==> src/rtl/psum_collector.sv <==
// Collects partial sums from the last PE of a column, buffers them in a small FIFO,
// converts (optional ReLU + saturation) and writes them to consecutive global-buffer addresses.
module psum_collector #(
    parameter int PSUM_W     = 16,
    parameter int OUT_W      = 8,
    parameter int FIFO_DEPTH = 4,
    parameter int ADDR_W     = 8
) (
    input  logic              clk,
    input  logic              rst,
    input  logic              start,
    input  logic              relu_en,
    input  logic [ADDR_W-1:0] base_addr,
    input  logic [ADDR_W-1:0] out_count,
    input  logic              psum_valid,
    input  logic [PSUM_W-1:0] psum_data,
    output logic              psum_ack_out,
    input  logic              gb_wr_ready,
    output logic              gb_wr_en,
    output logic [ADDR_W-1:0] gb_wr_addr,
    output logic [OUT_W-1:0]  gb_wr_data,
    output logic              busy,
    output logic              done,
    output logic              error
);

    localparam int PW = $clog2(FIFO_DEPTH);
    localparam int CW = PW + 1;
    localparam logic [PW-1:0]     P_ONE  = PW'(1);
    localparam logic [CW-1:0]     C_ONE  = CW'(1);
    localparam logic [CW-1:0]     C_FULL = CW'(FIFO_DEPTH);
    localparam logic [ADDR_W-1:0] A_ONE  = ADDR_W'(1);
    localparam logic signed [PSUM_W-1:0] SAT_MAX = PSUM_W'((2 ** (OUT_W - 1)) - 1);
    localparam logic signed [PSUM_W-1:0] SAT_MIN = PSUM_W'(-(2 ** (OUT_W - 1)));

    typedef enum logic [1:0] {S_IDLE, S_RUN, S_DONE} state_t;

    // Reset asserts immediately but releases only after two clean edges.
    logic [1:0] rst_sync_q;
    logic       arst_n;

    always_ff @(posedge clk or negedge rst) begin
        if (!rst) rst_sync_q <= 2'b00;
        else      rst_sync_q <= {rst_sync_q[0], 1'b1};
    end
    assign arst_n = rst_sync_q[1];

    state_t            state_q, state_d;
    logic              relu_q, relu_d;
    logic [ADDR_W-1:0] base_q, base_d;
    logic [ADDR_W-1:0] cnt_q, cnt_d;
    logic [ADDR_W-1:0] acc_q, acc_d;
    logic [ADDR_W-1:0] wr_q, wr_d;
    logic              err_q, err_d;
    logic [PW-1:0]     wptr_q, wptr_d;
    logic [PW-1:0]     rptr_q, rptr_d;
    logic [CW-1:0]     occ_q, occ_d;
    logic [PSUM_W-1:0] mem_q [FIFO_DEPTH];

    logic run, fifo_full, fifo_empty, push, pop;

    function automatic logic [OUT_W-1:0] convert(input logic [PSUM_W-1:0] raw, input logic relu);
        logic signed [PSUM_W-1:0] v;
        logic [OUT_W-1:0]         res;
        v = signed'(raw);
        if (relu && v[PSUM_W-1]) res = '0;
        else if (v > SAT_MAX)    res = SAT_MAX[OUT_W-1:0];
        else if (v < SAT_MIN)    res = SAT_MIN[OUT_W-1:0];
        else                     res = v[OUT_W-1:0];
        return res;
    endfunction

    assign run          = (state_q == S_RUN);
    assign fifo_full    = (occ_q == C_FULL);
    assign fifo_empty   = (occ_q == '0);
    assign psum_ack_out = psum_valid && run && !fifo_full && (acc_q < cnt_q);
    assign push         = psum_ack_out;
    assign gb_wr_en     = !fifo_empty && run;
    assign pop          = gb_wr_en && gb_wr_ready;
    assign gb_wr_addr   = base_q + wr_q;
    // Data is forced to zero while empty so reset leaves the bus quiet regardless of RAM contents.
    assign gb_wr_data   = fifo_empty ? '0 : convert(mem_q[rptr_q], relu_q);
    assign busy         = run;
    assign done         = (state_q == S_DONE);
    assign error        = err_q;

    always_comb begin
        state_d = state_q;
        relu_d  = relu_q;
        base_d  = base_q;
        cnt_d   = cnt_q;
        acc_d   = acc_q;
        wr_d    = wr_q;
        err_d   = err_q;
        case (state_q)
            S_IDLE: begin
                if (start) begin
                    relu_d  = relu_en;
                    base_d  = base_addr;
                    cnt_d   = out_count;
                    acc_d   = '0;
                    wr_d    = '0;
                    state_d = (out_count == '0) ? S_DONE : S_RUN;
                end
            end
            S_RUN: begin
                if (start) err_d = 1'b1;
                if (push)  acc_d = acc_q + A_ONE;
                if (pop) begin
                    wr_d = wr_q + A_ONE;
                    if (wr_q == cnt_q - A_ONE) state_d = S_DONE;
                end
            end
            S_DONE:  state_d = S_IDLE;
            default: state_d = S_IDLE;
        endcase
    end

    always_comb begin
        wptr_d = push ? wptr_q + P_ONE : wptr_q;
        rptr_d = pop  ? rptr_q + P_ONE : rptr_q;
        occ_d  = occ_q;
        case ({push, pop})
            2'b10:   occ_d = occ_q + C_ONE;
            2'b01:   occ_d = occ_q - C_ONE;
            default: occ_d = occ_q;
        endcase
    end

    always_ff @(posedge clk or negedge arst_n) begin
        if (!arst_n) begin
            state_q <= S_IDLE;
            relu_q  <= 1'b0;
            base_q  <= '0;
            cnt_q   <= '0;
            acc_q   <= '0;
            wr_q    <= '0;
            err_q   <= 1'b0;
            wptr_q  <= '0;
            rptr_q  <= '0;
            occ_q   <= '0;
        end else begin
            state_q <= state_d;
            relu_q  <= relu_d;
            base_q  <= base_d;
            cnt_q   <= cnt_d;
            acc_q   <= acc_d;
            wr_q    <= wr_d;
            err_q   <= err_d;
            wptr_q  <= wptr_d;
            rptr_q  <= rptr_d;
            occ_q   <= occ_d;
        end
    end

    always_ff @(posedge clk) begin
        if (push) mem_q[wptr_q] <= psum_data;
    end

endmodule
==> config.mk <==
export PLATFORM = ihp-sg13g2
export DESIGN_NAME = psum_collector
export DESIGN_NICKNAME = d
export VERILOG_FILES = /design/src/rtl/psum_collector.sv
export SDC_FILE = /design/constraint.sdc
export NUM_CORES = 1
export LEC_CHECK = 0
export ABC_AREA = 1
export ABC_CLOCK_PERIOD_IN_PS = 1700
export BUFFER_PORTS_ARGS = -buffer_cell sg13g2_buf_2
export CAP_MARGIN = 20
export CORE_MARGIN = 20
export CORE_UTILIZATION = 59
export CTS_CLUSTER_DIAMETER = 150
export DETAILED_ROUTE_END_ITERATION = 10
export HOLD_SLACK_MARGIN = 0.1
export PLACE_DENSITY_LB_ADDON = 0.3
export SETUP_SLACK_MARGIN = 0.4
export SLEW_MARGIN = 20
export SYNTH_ARGS = -nofsm -noshare
export SYNTH_HDL_FRONTEND = slang
export SYNTH_SLANG_ARGS = --single-unit
==> constraint.sdc <==
create_clock -name clk -period 1.7 [get_ports clk]
set_input_delay 0.17 -clock clk [delete_from_list [all_inputs] [get_ports clk]]
set_output_delay 0.17 -clock clk [all_outputs]
set_load 0.1 [all_outputs]
### Word level (Yosys, flattened, before mapping)

Memory sizes are Yosys's and may differ from the RTL's.
Index checks and enable logic that the tools add are counted.

| word-level totals | value |
|---|---|
| memory bits (writable) | 64 |
| memories kept | 1 |
| bits in registers | 45 |
| bits of input ports | 38 |

| cells by class | value |
|---|---|
| muxes and demuxes | 17 |
| $lt $le $gt $ge | 3 |
| reductions and logical operators | 18 |
| equal/unequal tests | 10 |
| $add $sub $neg | 8 |

Memories:

| name | words | bits a word | read ports | clocked after memory_dff | write ports | line | source |
|---|---|---|---|---|---|---|---|
| mem_q | 4 | 16 | 1 | 0 | 1 | 58 | `logic [PSUM_W-1:0] mem_q [FIFO_DEPTH];` |

Operators by type and width:

| cell | count |
|---|---|
| 2-to-1 mux 8 bit | 7 |
| case mux 8 bit (2 select lines) | 2 |
| adder 8 x 1 -> 8 bit, second input constant | 2 |
| greater-than comparator 16 x 8 -> 1 bit, second input constant | 1 |
| < comparator 16 x 8 -> 1 bit, second input constant | 1 |
| AND reduction 3 bit | 3 |
| adder 8 bit | 1 |
| == test 8 bit | 1 |
| zero test 8 bit | 1 |
| < comparator 8 bit | 1 |
| 2-to-1 mux 2 bit | 4 |
| subtractor 8 x 1 -> 8 bit, second input constant | 1 |
| logical AND 1 bit | 6 |
| != test 2 x 1 -> 1 bit, second input constant | 3 |
| case mux 3 bit (2 select lines) | 1 |
| adder 2 x 1 -> 2 bit, second input constant | 2 |
| == test 2 x 1 -> 1 bit, second input constant | 2 |
| == test 2 bit, second input constant | 2 |
| case mux 2 bit (2 select lines) | 1 |
| AND reduction 2 bit | 2 |
| nonzero test 2 bit | 2 |
| adder 3 x 1 -> 3 bit, second input constant | 1 |
| == test 3 bit, second input constant | 1 |
| zero test 3 bit | 1 |
| 5 further kinds | 7 |

### Depth between registers and ports, before layout

Gate-level depths: netlist (run 1).

| depth | value |
|---|---|
| word-level depth | 6 |
| depth in mapped cells | 16 |
| depth with buffers taken out | 14 |

### Worst setup path after synthesis (run 1)

No wires, ideal clock.

| path | value |
|---|---|
| kind | register to register |
| from | register state_q[0] |
| to | register wr_q[2] |
| required time | 1.575 ns |
| stages on the path, launching flop included | 12 |
| buffers on the path | 0 |
| path slack | -0.277 ns |
| data arrival time | 1.851 ns |
| cell sequence | dfrbpq_1 inv_4 nor2_2 inv_2 nor2_2 nand2_2 a22oi_1 nand2_2 nor2_2 and2_2 nor2_2 nor3_2 |

| on the way | value |
|---|---|
| word-level cells in the longest chain between the ends | 5 |
| elaborated cells between the ends (all ways) | 9 |

RTL lines:

| item | line | source |
|---|---|---|
| start: declaration | 48 | `state_t state_q, state_d;` |
| start signal: assignment | 143 | `state_q <= state_d;` |
| == test 2 x 1 -> 1 bit | 73 | `assign run = (state_q == S_RUN);` |
| named net busy | 22 | `output logic busy,` |
| logical AND 1 bit | 78 | `assign gb_wr_en = !fifo_empty && run;` |
| named net gb_wr_en | 19 | `output logic gb_wr_en,` |
| logical AND 1 bit | 79 | `assign pop = gb_wr_en && gb_wr_ready;` |
| != test 2 x 1 -> 1 bit (no line) | n/a |  |
| AND reduction 3 bit (no line) | n/a |  |
| end signal: assignment | 148 | `wr_q <= wr_d;` |
| end: declaration | 53 | `logic [ADDR_W-1:0] wr_q, wr_d;` |

The timed path passes the listed nets, and every way through them passes these cells.
A chain may end at the register's enable or synchronous reset.

### Worst setup path after layout (run 1)

| path | value |
|---|---|
| from | register rptr_q[1] |
| to | output port gb_wr_data[5] |

| on the way | value |
|---|---|
| word-level cells in the longest chain between the ends | 6 |
| elaborated cells between the ends (all ways) | 8 |

RTL lines:

| item | line | source |
|---|---|---|
| start: declaration | 56 | `logic [PW-1:0] rptr_q, rptr_d;` |
| start signal: assignment | 151 | `rptr_q <= rptr_d;` |
| memory read (4 x 16 bit) * | n/a |  |
| < comparator 16 x 8 -> 1 bit | 68 | `else if (v < SAT_MIN) res = SAT_MIN[OUT_W-1:0];` |
| 2-to-1 mux 8 bit | 68 |  |
| 2-to-1 mux 8 bit | 67 | `else if (v > SAT_MAX) res = SAT_MAX[OUT_W-1:0];` |
| 2-to-1 mux 8 bit * | 66 | `if (relu && v[PSUM_W-1]) res = '0;` |
| 2-to-1 mux 8 bit * | 82 | `assign gb_wr_data = fifo_empty ? '0 : convert(mem_q[rptr_q], relu_q);` |
| end: declaration | 21 | `output logic [OUT_W-1:0] gb_wr_data,` |

Every way passes the cells marked *; elsewhere a longest branch is shown, timed or not.

==> results of run 1 <==
## stage by stage
| stage | cell area (um2) | instances | util [%] |
|---|---|---|---|
| after floorplan | 10600 | 715 | - |
| after global placement | 11500 | 796 | 70.9 |
| after detailed placement | 11500 | 796 | 70.9 |
| after CTS | 14000 | 923 | 86.0 |
| after global routing | 15000 | 959 | 92.4 |
| final | 15000 | 959 | 92.4 |
## cells in the mapped netlist, types with 2 or more instances
master    count  area, um2
mux2_1        9        163
or4_1         2       29.0
nand3_1      23        209
nand2_2       3       32.7
inv_2         4       29.0
nand4_1       8       87.1
nor3_1        7       63.5
buf_1         4       29.0
dfrbpq_1    109       5340
nor3_2        2       32.7
nor2b_1       9       81.6
xor2_1       13        189
buf_2        11       99.8
o21ai_1      91        826
nand3b_1      3       38.1
buf_4        11        160
a22oi_1      15        163
nor4_1        4       43.5
nand2_1     137        994
nand2b_1     34        308
inv_4         2       21.8
nor2_1       42        305
a21oi_1      14        127
xnor2_1      12        174
nor2_2        5       54.4
inv_1        71        386
## registers in the layout, indices dropped and copies added (netlist names)
signal,cells
acc_q,8
base_q,8
cnt_q,8
error,1
mem_q,64
occ_q,3
relu_q,1
rptr_q,2
rst_sync_q,2
state_q,2
wptr_q,2
wr_q,8
## cell families after synthesis
logic type | Yosys count | share of synthesized area, %
compound gates | 122 | 11.4
xor+xnor | 25 | 3.61
buf+inv | 103 | 7.22
flops | 109 | 53.1
mux | 9 | 1.62
other cells | 1 | 0.0722
simple gates | 282 | 23.0
## report_power, final
| part | switching, mW | internal, mW |
|---|---|---|
| Sequential | 0.599 | 4.93 |
| Combinational | 4.69 | 3.60 |
| Clock | 0.697 | 0.790 |
## per-layer routing
layer | up-vias | GRT usage [%]
Metal5 | - | 0
Metal4 | 21 | 0.869
Metal3 | 626 | 13.5
Metal2 | 2985 | 31.9
Metal1 | 2730 | -
## area by class of cell
type,count,area (um2),area share (%)
clock inverters,3,16.3,0.109
multi-input cells,438,4340,28.9
repair buffers,239,3840,25.6
tie cells,65,472,3.15
flip-flops and latches,109,5370,35.8
clock buffers,28,472,3.15
inverters,77,486,3.24
## repair_timing
action                                  4_1_cts  5_1_grt
hold endpoints to repair                     83        0
setup buffers                                61       36
hold buffers                                 35        0
gates resized for setup                     144       97
pin swaps                                    39       43
endpoints found under the setup margin      101      104
## worst paths after layout
check	startpoint	to	slack (ps)
worst max-delay path	rptr_q[1]	gb_wr_data[5]	-460
worst min-delay path	rst_sync_q[0]	rst_sync_q[1]	200
worst max register to register	cnt_q[1]	occ_q[2]	0
worst min register to register	rst_sync_q[0]	rst_sync_q[1]	200
max in group asynchronous	rst_sync_q[1]	acc_q[6]	690
min in group asynchronous	rst	rst_sync_q[1]	360
==> impl_metrics.json, run 1 <==
{
  "wirelength_um": 31000,
  "worstMarginPinSlew_ps": 316,
  "path_buf_inv": 4,
  "rsz0062_at_grt": "yes",
  "cts_num_sinks": 109,
  "row_count": 33,
  "wirelength_metal2_um": 15400,
  "whs_ps": 199,
  "arrival_ps": 1990,
  "worstSkewPairLatency_ps": 350,
  "slowest_delay_ps": 270,
  "worstPathCellList": "inv_4 -> nor2_2 -> buf_2 -> buf_2 -> nand2b_1 -> nand3_1 -> nor2_1 -> nand3_1 -> o21ai_1 -> nand2_2 -> o21ai_1 -> buf_16",
  "power-per-cell-area_nw_per_um2": 1020,
  "cts.clk_slew.worst_paths_ps": 40,
  "grt_util_all_layers_pct": 11.0,
  "drv_fanout": 1,
  "nWellTaps": 0,
  "core_area_um2": 16200,
  "slew_violations": 0,
  "path_max_fanout": 5,
  "finalSetupViolCount": 10,
  "synth_cells": 651,
  "antenna_found_initial": 0,
  "maxCapViolations": 0,
  "n_antenna_cell": 0,
  "crit_family": "simple AND/OR/NAND/NOR gates",
  "syn_area_um2": 10100,
  "finalCriticalPeriod_ps": 2160,
  "tritoncts": "done",
  "hpwl_um": 15000,
  "r2r_cells": 19,
  "p_leak_nw": 257,
  "whs_path_depth": 0,
  "die_h_um": 171,
  "layout.nets": 985,
  "wl_metal3_um": 10100,
  "critPathLaunchType": "flip-flop",
  "mostFrequentLayoutCells": "dfrbpq_1 (92), o21ai_1 (91), buf_1 (89)",
  "ys_ff_latch": 109,
  "finalClockSkew_ps": 8.31,
  "ys_types": 32,
  "ys.flop_type": "dfrbpq_1",
  "critPathKind": "flip-flop to primary output",
  "critPathSlowestCell": "o21ai_1",
  "cts_root_buffer": "buf_4",
  "wire_per_inst_um": 32.4,
  "drcViolationCount": 0,
  "grt_pass1_vias": 5317,
  "grt_remaining_overflow": 0,
  "cts_buffers": 17,
  "avgSynthCellArea_um2": 15.4,
  "die_x_um": 171,
  "tns_ps": -3030,
  "grt_max_degree": 17,
  "worst_slack_ps": -461,
  "outcome": "complete, but fails checks",
  "vias": 6362,
  "nFillCells": 345,
  "dieArea_um2": 29100,
  "firstDrtPassIters": 4,
  "htree_levels": 4,
  "start_util_pct": 62.0,
  "dr_wl_metal4_um": 5470,
  "cp.depth": 12,
  "preCtsSetupSlack_ps": -17.5,
  "hp-class": "flip-flop to flip-flop",
  "gp_congestion": 0.481,
  "vias_per_cell": 6.63,
  "maxUsedRoutingLayer": "Metal5",
  "ir_worst_vdd_mv": 16.2,
  "synth-warning-count": 1,
  "area_growth_pct": 49.1,
  "max_freq_mhz": 463,
  "seq_area_frac_synth_pct": 53.1,
  "port_buffers": 58,
  "io_pins": 59,
  "worstSetupEndpointType": "primary output",
  "fin_crit_sh_pct": 127,
  "p_total_mw": 15.3,
  "cts_buffer_depth": 2,
  "drive_gt1_share_pct": 28.1,
  "drtIter0Drc": 635,
  "grt_first_pass_wirelength_um": 36400,
  "final_common_cell": "dfrbpq_1",
  "worstPathRequired_ps": 1530,
  "antenna_left": 0,
  "violations": "fanout limit, setup timing",
  "hold_viol": 0,
  "relSlewSlack_pct": 87.4
}
(Power assumes the default switching activity.)
==> inputs of run 2 (changes only) <==
- ABC_AREA: 1 -> 0
==> run 2 against run 1 <==
- the flow still finishes with violations (fanout limit, setup timing)
- critical path type unchanged
- global-route usage decreased by 1.9 points
- clock skew decreased by 1.6 ps
- final area decreased by 8.4%
- area after synthesis increased by 0.27%
- wire length decreased by 27%
- highest routed layer unchanged
- first-iteration DRC count decreased by 51%
- cell count decreased by 25%
- critical path depth decreased by 4
- via count decreased by 28%
- synthesized cell count decreased by 28%
- worst setup slack improved by 140 ps
==> impl_metrics.json, run 2 <==
{
  "core_area_um2": 16300,
  "drv_fanout": 1,
  "regArea_um2": 5370,
  "area_growth_pct": 36.2,
  "grt_util_all_layers_pct": 9.14,
  "hp-class": "flip-flop to flip-flop",
  "grt_pass1_vias": 4365,
  "path_buf_inv": 2,
  "io_pins": 59,
  "place_inst": 600,
  "rsz0062_at_grt": "yes",
  "crit_family": "compound AO/OA/AOI/OAI gates",
  "violations": "fanout limit, setup timing",
  "multi_input_area_um2": 4340,
  "synth_top_area_share_pct": 53.0,
  "ys_ff_latch": 109,
  "fin_crit_sh_pct": 119,
  "grt_max_degree": 17,
  "outcome": "complete, but fails checks",
  "largest_register_ffs": 64,
  "ys.flop_type": "dfrbpq_1",
  "yosysMostFrequentCell": "dfrbpq_1",
  "seq_area_frac_synth_pct": 53.0,
  "critPathKind": "flip-flop to primary output",
  "nFillCells": 464,
  "slew_violations": 0,
  "maxCapViolations": 0,
  "layout.nets": 748,
  "synth-warning-count": 1,
  "nWellTaps": 0,
  "hpwl_um": 12900,
  "instances_no_fill": 723,
  "mostFrequentLayoutCells": "dfrbpq_1 (92), mux2_1 (82), tiehi (65)",
  "die_x_um": 171,
  "cts_num_sinks": 109,
  "regMostFlops": "mem_q",
  "htree_levels": 4,
  "drcViolationCount": 0,
  "ys_top_cells_by_count": "dfrbpq_1 (109), mux2_1 (82), nor2_1 (37)",
  "drive_gt1_share_pct": 25.2,
  "firstDrtPassIters": 4,
  "preCtsSetupSlack_ps": 19.4,
  "wire_per_inst_um": 31.5,
  "cts_buffers": 17,
  "crit_top_cell": "nand4_1",
  "worst_slack_ps": -319,
  "final_common_cell": "dfrbpq_1",
  "start_util_pct": 61.9,
  "finalCriticalPeriod_ps": 2020,
  "critPathLaunchType": "flip-flop",
  "dieArea_um2": 29200,
  "n_antenna_cell": 0,
  "finalSetupViolCount": 9,
  "syn_area_um2": 10100,
  "tritoncts": "done",
  "wirelength_um": 22800,
  "cts_root_buffer": "buf_4",
  "drtIter0Drc": 311,
  "hold_viol": 0,
  "max_freq_mhz": 495,
  "relSlewSlack_pct": 84.8,
  "utilization_pct": 84.3,
  "cts_buffer_depth": 2,
  "antenna_found_initial": 0,
  "avgSynthCellArea_um2": 21.6,
  "antenna_left": 0,
  "synthTopCellsByArea": "dfrbpq_1 (53%), mux2_1 (15%), mux4_1 (6.0%), xnor2_1 (3.2%), nor2_1 (2.7%)",
  "worstPathCellList": "buf_8 -> mux4_1 -> nand4_1 -> nor3_1 -> nand4_1 -> a21o_2 -> o21ai_1 -> buf_16",
  "gp_congestion": 0.489,
  "ys_types": 36,
  "worstSetupEndpointType": "primary output",
  "synth_cells": 466,
  "vias_per_cell": 6.30,
  "cts.clk_slew.worst_paths_ps": 40,
  "worstMarginPinSlew_ps": 382,
  "port_buffers": 58,
  "grt_first_pass_wirelength_um": 29900,
  "slowest_delay_ps": 240,
  "worstSkewPairLatency_ps": 340,
  "synth_top_area_cell": "dfrbpq_1",
  "die_h_um": 171,
  "finalClockSkew_ps": 6.67,
  "worstPathRequired_ps": 1530,
  "grt_remaining_overflow": 0,
  "path_max_fanout": 7,
  "row_count": 33,
  "arrival_ps": 1850,
  "vias": 4558,
  "critPathSlowestCell": "mux4_1"
}
run 2: kinds of logic after synthesis:
group | share of synthesized area, %
muxes | 20.8
other | 0.0720
xor gates and xnor gates | 5.04
AOI/OAI and AO/OA | 5.00
buffers and inverters | 5.52
and+or+nand+nor | 10.6
DFF | 53.0
run 2: timing repair:
action                     4_1_cts  5_1_grt
hold buffers                    36        0
pin swaps                       26       33
resized for setup              104       51
setup endpoints to repair       94      106
hold endpoints to repair        86        0
setup buffers                   35       20
run 2: stage by stage:
step	hold slack, ps	TNS [ps]	cell area (um2)
2_1_floorplan	184	-1550	10700
6_report	190	-2070	13700
4_1_cts	198	-1390	13200
3_5_place_dp	186	0	11300
3_3_place_gp	186	0	11300
5_1_grt	195	-3270	13700
run 2: worst paths after layout:
| check | cells past startpoint | to | slack [ps] | from |
|---|---|---|---|---|
| worst max-delay path | 8 | gb_wr_data[3] | -320 | rptr_q[0] |
| min in group asynchronous | 2 | rst_sync_q[1] | 360 | rst |
| max in group asynchronous | 2 | wr_q[6] | 710 | rst_sync_q[1] |
| worst min register to register | 0 | rst_sync_q[1] | 190 | rst_sync_q[0] |
| worst max register to register | 14 | occ_q[1] | 80 | acc_q[2] |
| worst min-delay path | 0 | rst_sync_q[1] | 190 | rst_sync_q[0] |
run 2: cell type report:
| type | count | share of cell area, % |
|---|---|---|
| clock buffers | 29 | 3.49 |
| clock inverters | 3 | 0.119 |
| inverters | 25 | 1.33 |
| multi-input cells | 303 | 31.6 |
| flip-flops and latches | 109 | 39.1 |
| tie cells | 65 | 3.44 |
| repair buffers | 189 | 20.9 |
run 2: metal layers:
metal	part of all wire [%]	global-route usage, %	up-vias	routed length (um)
Metal1	-	-	2177	-
Metal2	56	24.9	2150	12700
Metal3	37	12.9	228	8500
Metal4	6.9	0.268	3	1580
Metal5	0.022	0	-	5
Power of run 2 is not shown: default switching activity piles up to over one toggle a cycle in this logic, so the estimate is an artifact.
==> inputs of run 3 (changes only) <==
- REMOVE_ABC_BUFFERS: default -> 1
==> run 3 against run 2 <==
- the run still ends with fanout limit, setup timing unresolved
- count of clock-buffer cells in the layout shrank 12
- via count shrank 1.8%
- register-to-register slack gained 30 ps
- highest routed layer unchanged
- cell count shrank 0.14%
- hold slack gained 8.8 ps
- critical path depth grew 1
==> impl_metrics.json, run 3 (same netlist as run 2, synthesis figures left out) <==
{
  "port_buffers": 58,
  "firstDrtPassIters": 4,
  "vias": 4475,
  "worstSetupEndpointType": "primary output",
  "htree_levels": 4,
  "drive_gt1_share_pct": 25.3,
  "violations": "fanout limit, setup timing",
  "critPathKind": "flip-flop to primary output",
  "antenna_left": 0,
  "p_leak_nw": 310,
  "start_util_pct": 61.9,
  "die_x_um": 171,
  "io_pins": 59,
  "preCtsSetupSlack_ps": 57.7,
  "outcome": "complete, but fails checks",
  "critPathSlowestCell": "mux4_1",
  "tns_ps": -2560,
  "nFillCells": 458,
  "finalSetupViolCount": 10,
  "dieArea_um2": 29200,
  "worstPathCellList": "buf_8 -> mux4_1 -> nand4_1 -> nor3_2 -> nand4_1 -> a21o_2 -> buf_1 -> nor2_1 -> buf_16",
  "grt_remaining_overflow": 0,
  "nWellTaps": 0,
  "hp-class": "flip-flop to flip-flop",
  "path_max_fanout": 6,
  "crit_top_cell": "nand4_1",
  "finalClockSkew_ps": 5.53,
  "hold_viol": 0,
  "cts_root_buffer": "buf_4",
  "finalCriticalPeriod_ps": 2060,
  "final_common_cell": "dfrbpq_1",
  "grt_max_degree": 17,
  "layout.nets": 759,
  "n_antenna_cell": 0,
  "relSlewSlack_pct": 89.6,
  "worstSkewPairLatency_ps": 340,
  "die_h_um": 171,
  "regMostFlops": "mem_q",
  "finalInstanceArea_um2": 13800,
  "arrival_ps": 1890,
  "cts_num_sinks": 109,
  "slowest_delay_ps": 220,
  "drtIter0Drc": 322,
  "core_area_um2": 16300,
  "largest_register_ffs": 64,
  "grt_util_all_layers_pct": 9.39,
  "antenna_found_initial": 0,
  "utilization_pct": 84.6,
  "drcViolationCount": 0,
  "cts.clk_slew.worst_paths_ps": 40,
  "crit_family": "simple AND/OR/NAND/NOR gates",
  "grt_pass1_vias": 4385,
  "placed_area_um2": 11300,
  "maxCapViolations": 0,
  "ir_worst_vdd_mv": 29.2,
  "grt_first_pass_wirelength_um": 30800,
  "critPathLaunchType": "flip-flop",
  "instances_no_fill": 722,
  "vias_per_cell": 6.20,
  "power-per-cell-area_nw_per_um2": 1050,
  "wirelength_um": 21700,
  "area_growth_pct": 36.7,
  "worstPathRequired_ps": 1530,
  "fin_crit_sh_pct": 121,
  "wire_per_inst_um": 30.0,
  "max_freq_mhz": 485,
  "path_buf_inv": 3,
  "worst_slack_ps": -360,
  "place_inst": 597,
  "row_count": 33,
  "worstMarginPinSlew_ps": 261,
  "cts_buffer_depth": 2,
  "hpwl_um": 13400,
  "slew_violations": 0,
  "cts_buffers": 17,
  "tritoncts": "done",
  "multi_input_area_um2": 4340,
  "mostFrequentLayoutCells": "dfrbpq_1 (90), mux2_1 (82), tiehi (65)",
  "regArea_um2": 5370,
  "rsz0062_at_grt": "yes",
  "drv_fanout": 1,
  "gp_congestion": 0.484
}
-- run 3: cell count changes in the layout (fill, tap and decap cells not counted), moves of 2 or more --
| cell | change |
|---|---|
| buf_8 | -8 |
| dfrbpq_2 | +2 |
| buf_16 | +5 |
| dfrbpq_1 | -2 |
| buf_4 | +3 |
-- run 3: power by group --
group / switching, mW / internal [mW] / total (mW)
Sequential: 0.577 / 5.06 / 5.63
Combinational: 3.77 / 3.72 / 7.49
Clock: 0.622 / 0.717 / 1.34
Total: 4.97 / 9.49 / 14.5
-- run 3: worst reg2reg max path, stage delays in order, from the launching register on --
cell and delay, ps:
dfrbpq_2 190, nor2b_2 110, a221oi_1 80, and2_1 100, o21ai_1 150, nand2_2 110, buf_2 100, buf_8 80
nor3_2 140, buf_2 140, buf_8 90, mux2_1 160
-- run 3: layout make-up --
type / count / area share (%)
multi-input cells: 303 / 31.5
flip-flops and latches: 109 / 39.0
repair buffers: 200 / 22.0
tie cells: 65 / 3.42
clock buffers: 17 / 2.84
inverters: 25 / 1.13
clock inverters: 3 / 0.118
-- run 3: through the flow --
step / hold WS, ps / power, mW
floorplan: 184 / 9.42
global placement: 189 / 11.4
detailed placement: 186 / 11.6
CTS: 186 / 13.7
global route: 211 / 15.0
finish: 199 / 14.5
-- run 3: final timing paths --
path	startpoint	endpoint	slack [ps]	cells after the start
max in group asynchronous	rst_sync_q[1]	base_q[3]	800	2
min	rst_sync_q[0]	rst_sync_q[1]	200	0
max	rptr_q[0]	gb_wr_data[0]	-360	9
min in group asynchronous	rst	rst_sync_q[0]	360	2
max reg2reg	cnt_q[0]	mem_q[1][10]	110	11
min reg2reg	rst_sync_q[0]	rst_sync_q[1]	200	0
-- run 3: timing repair --
| item | in CTS | in global routing |
|---|---|---|
| setup endpoints to repair | 97 | 102 |
| hold endpoints to repair | 87 | 0 |
| resized for setup | 100 | 48 |
| pin swaps | 32 | 26 |
| hold buffers | 36 | 0 |
| setup buffers | 48 | 21 |
-- run 3: metal layers --
| layer | global-route usage (%) | vias up | routed length (um) |
|---|---|---|---|
| Metal5 | 0 | - | 2 |
| Metal4 | 0.520 | 4 | 1250 |
| Metal3 | 12.5 | 176 | 8080 |
| Metal2 | 26.2 | 2105 | 12400 |
| Metal1 | - | 2190 | - |
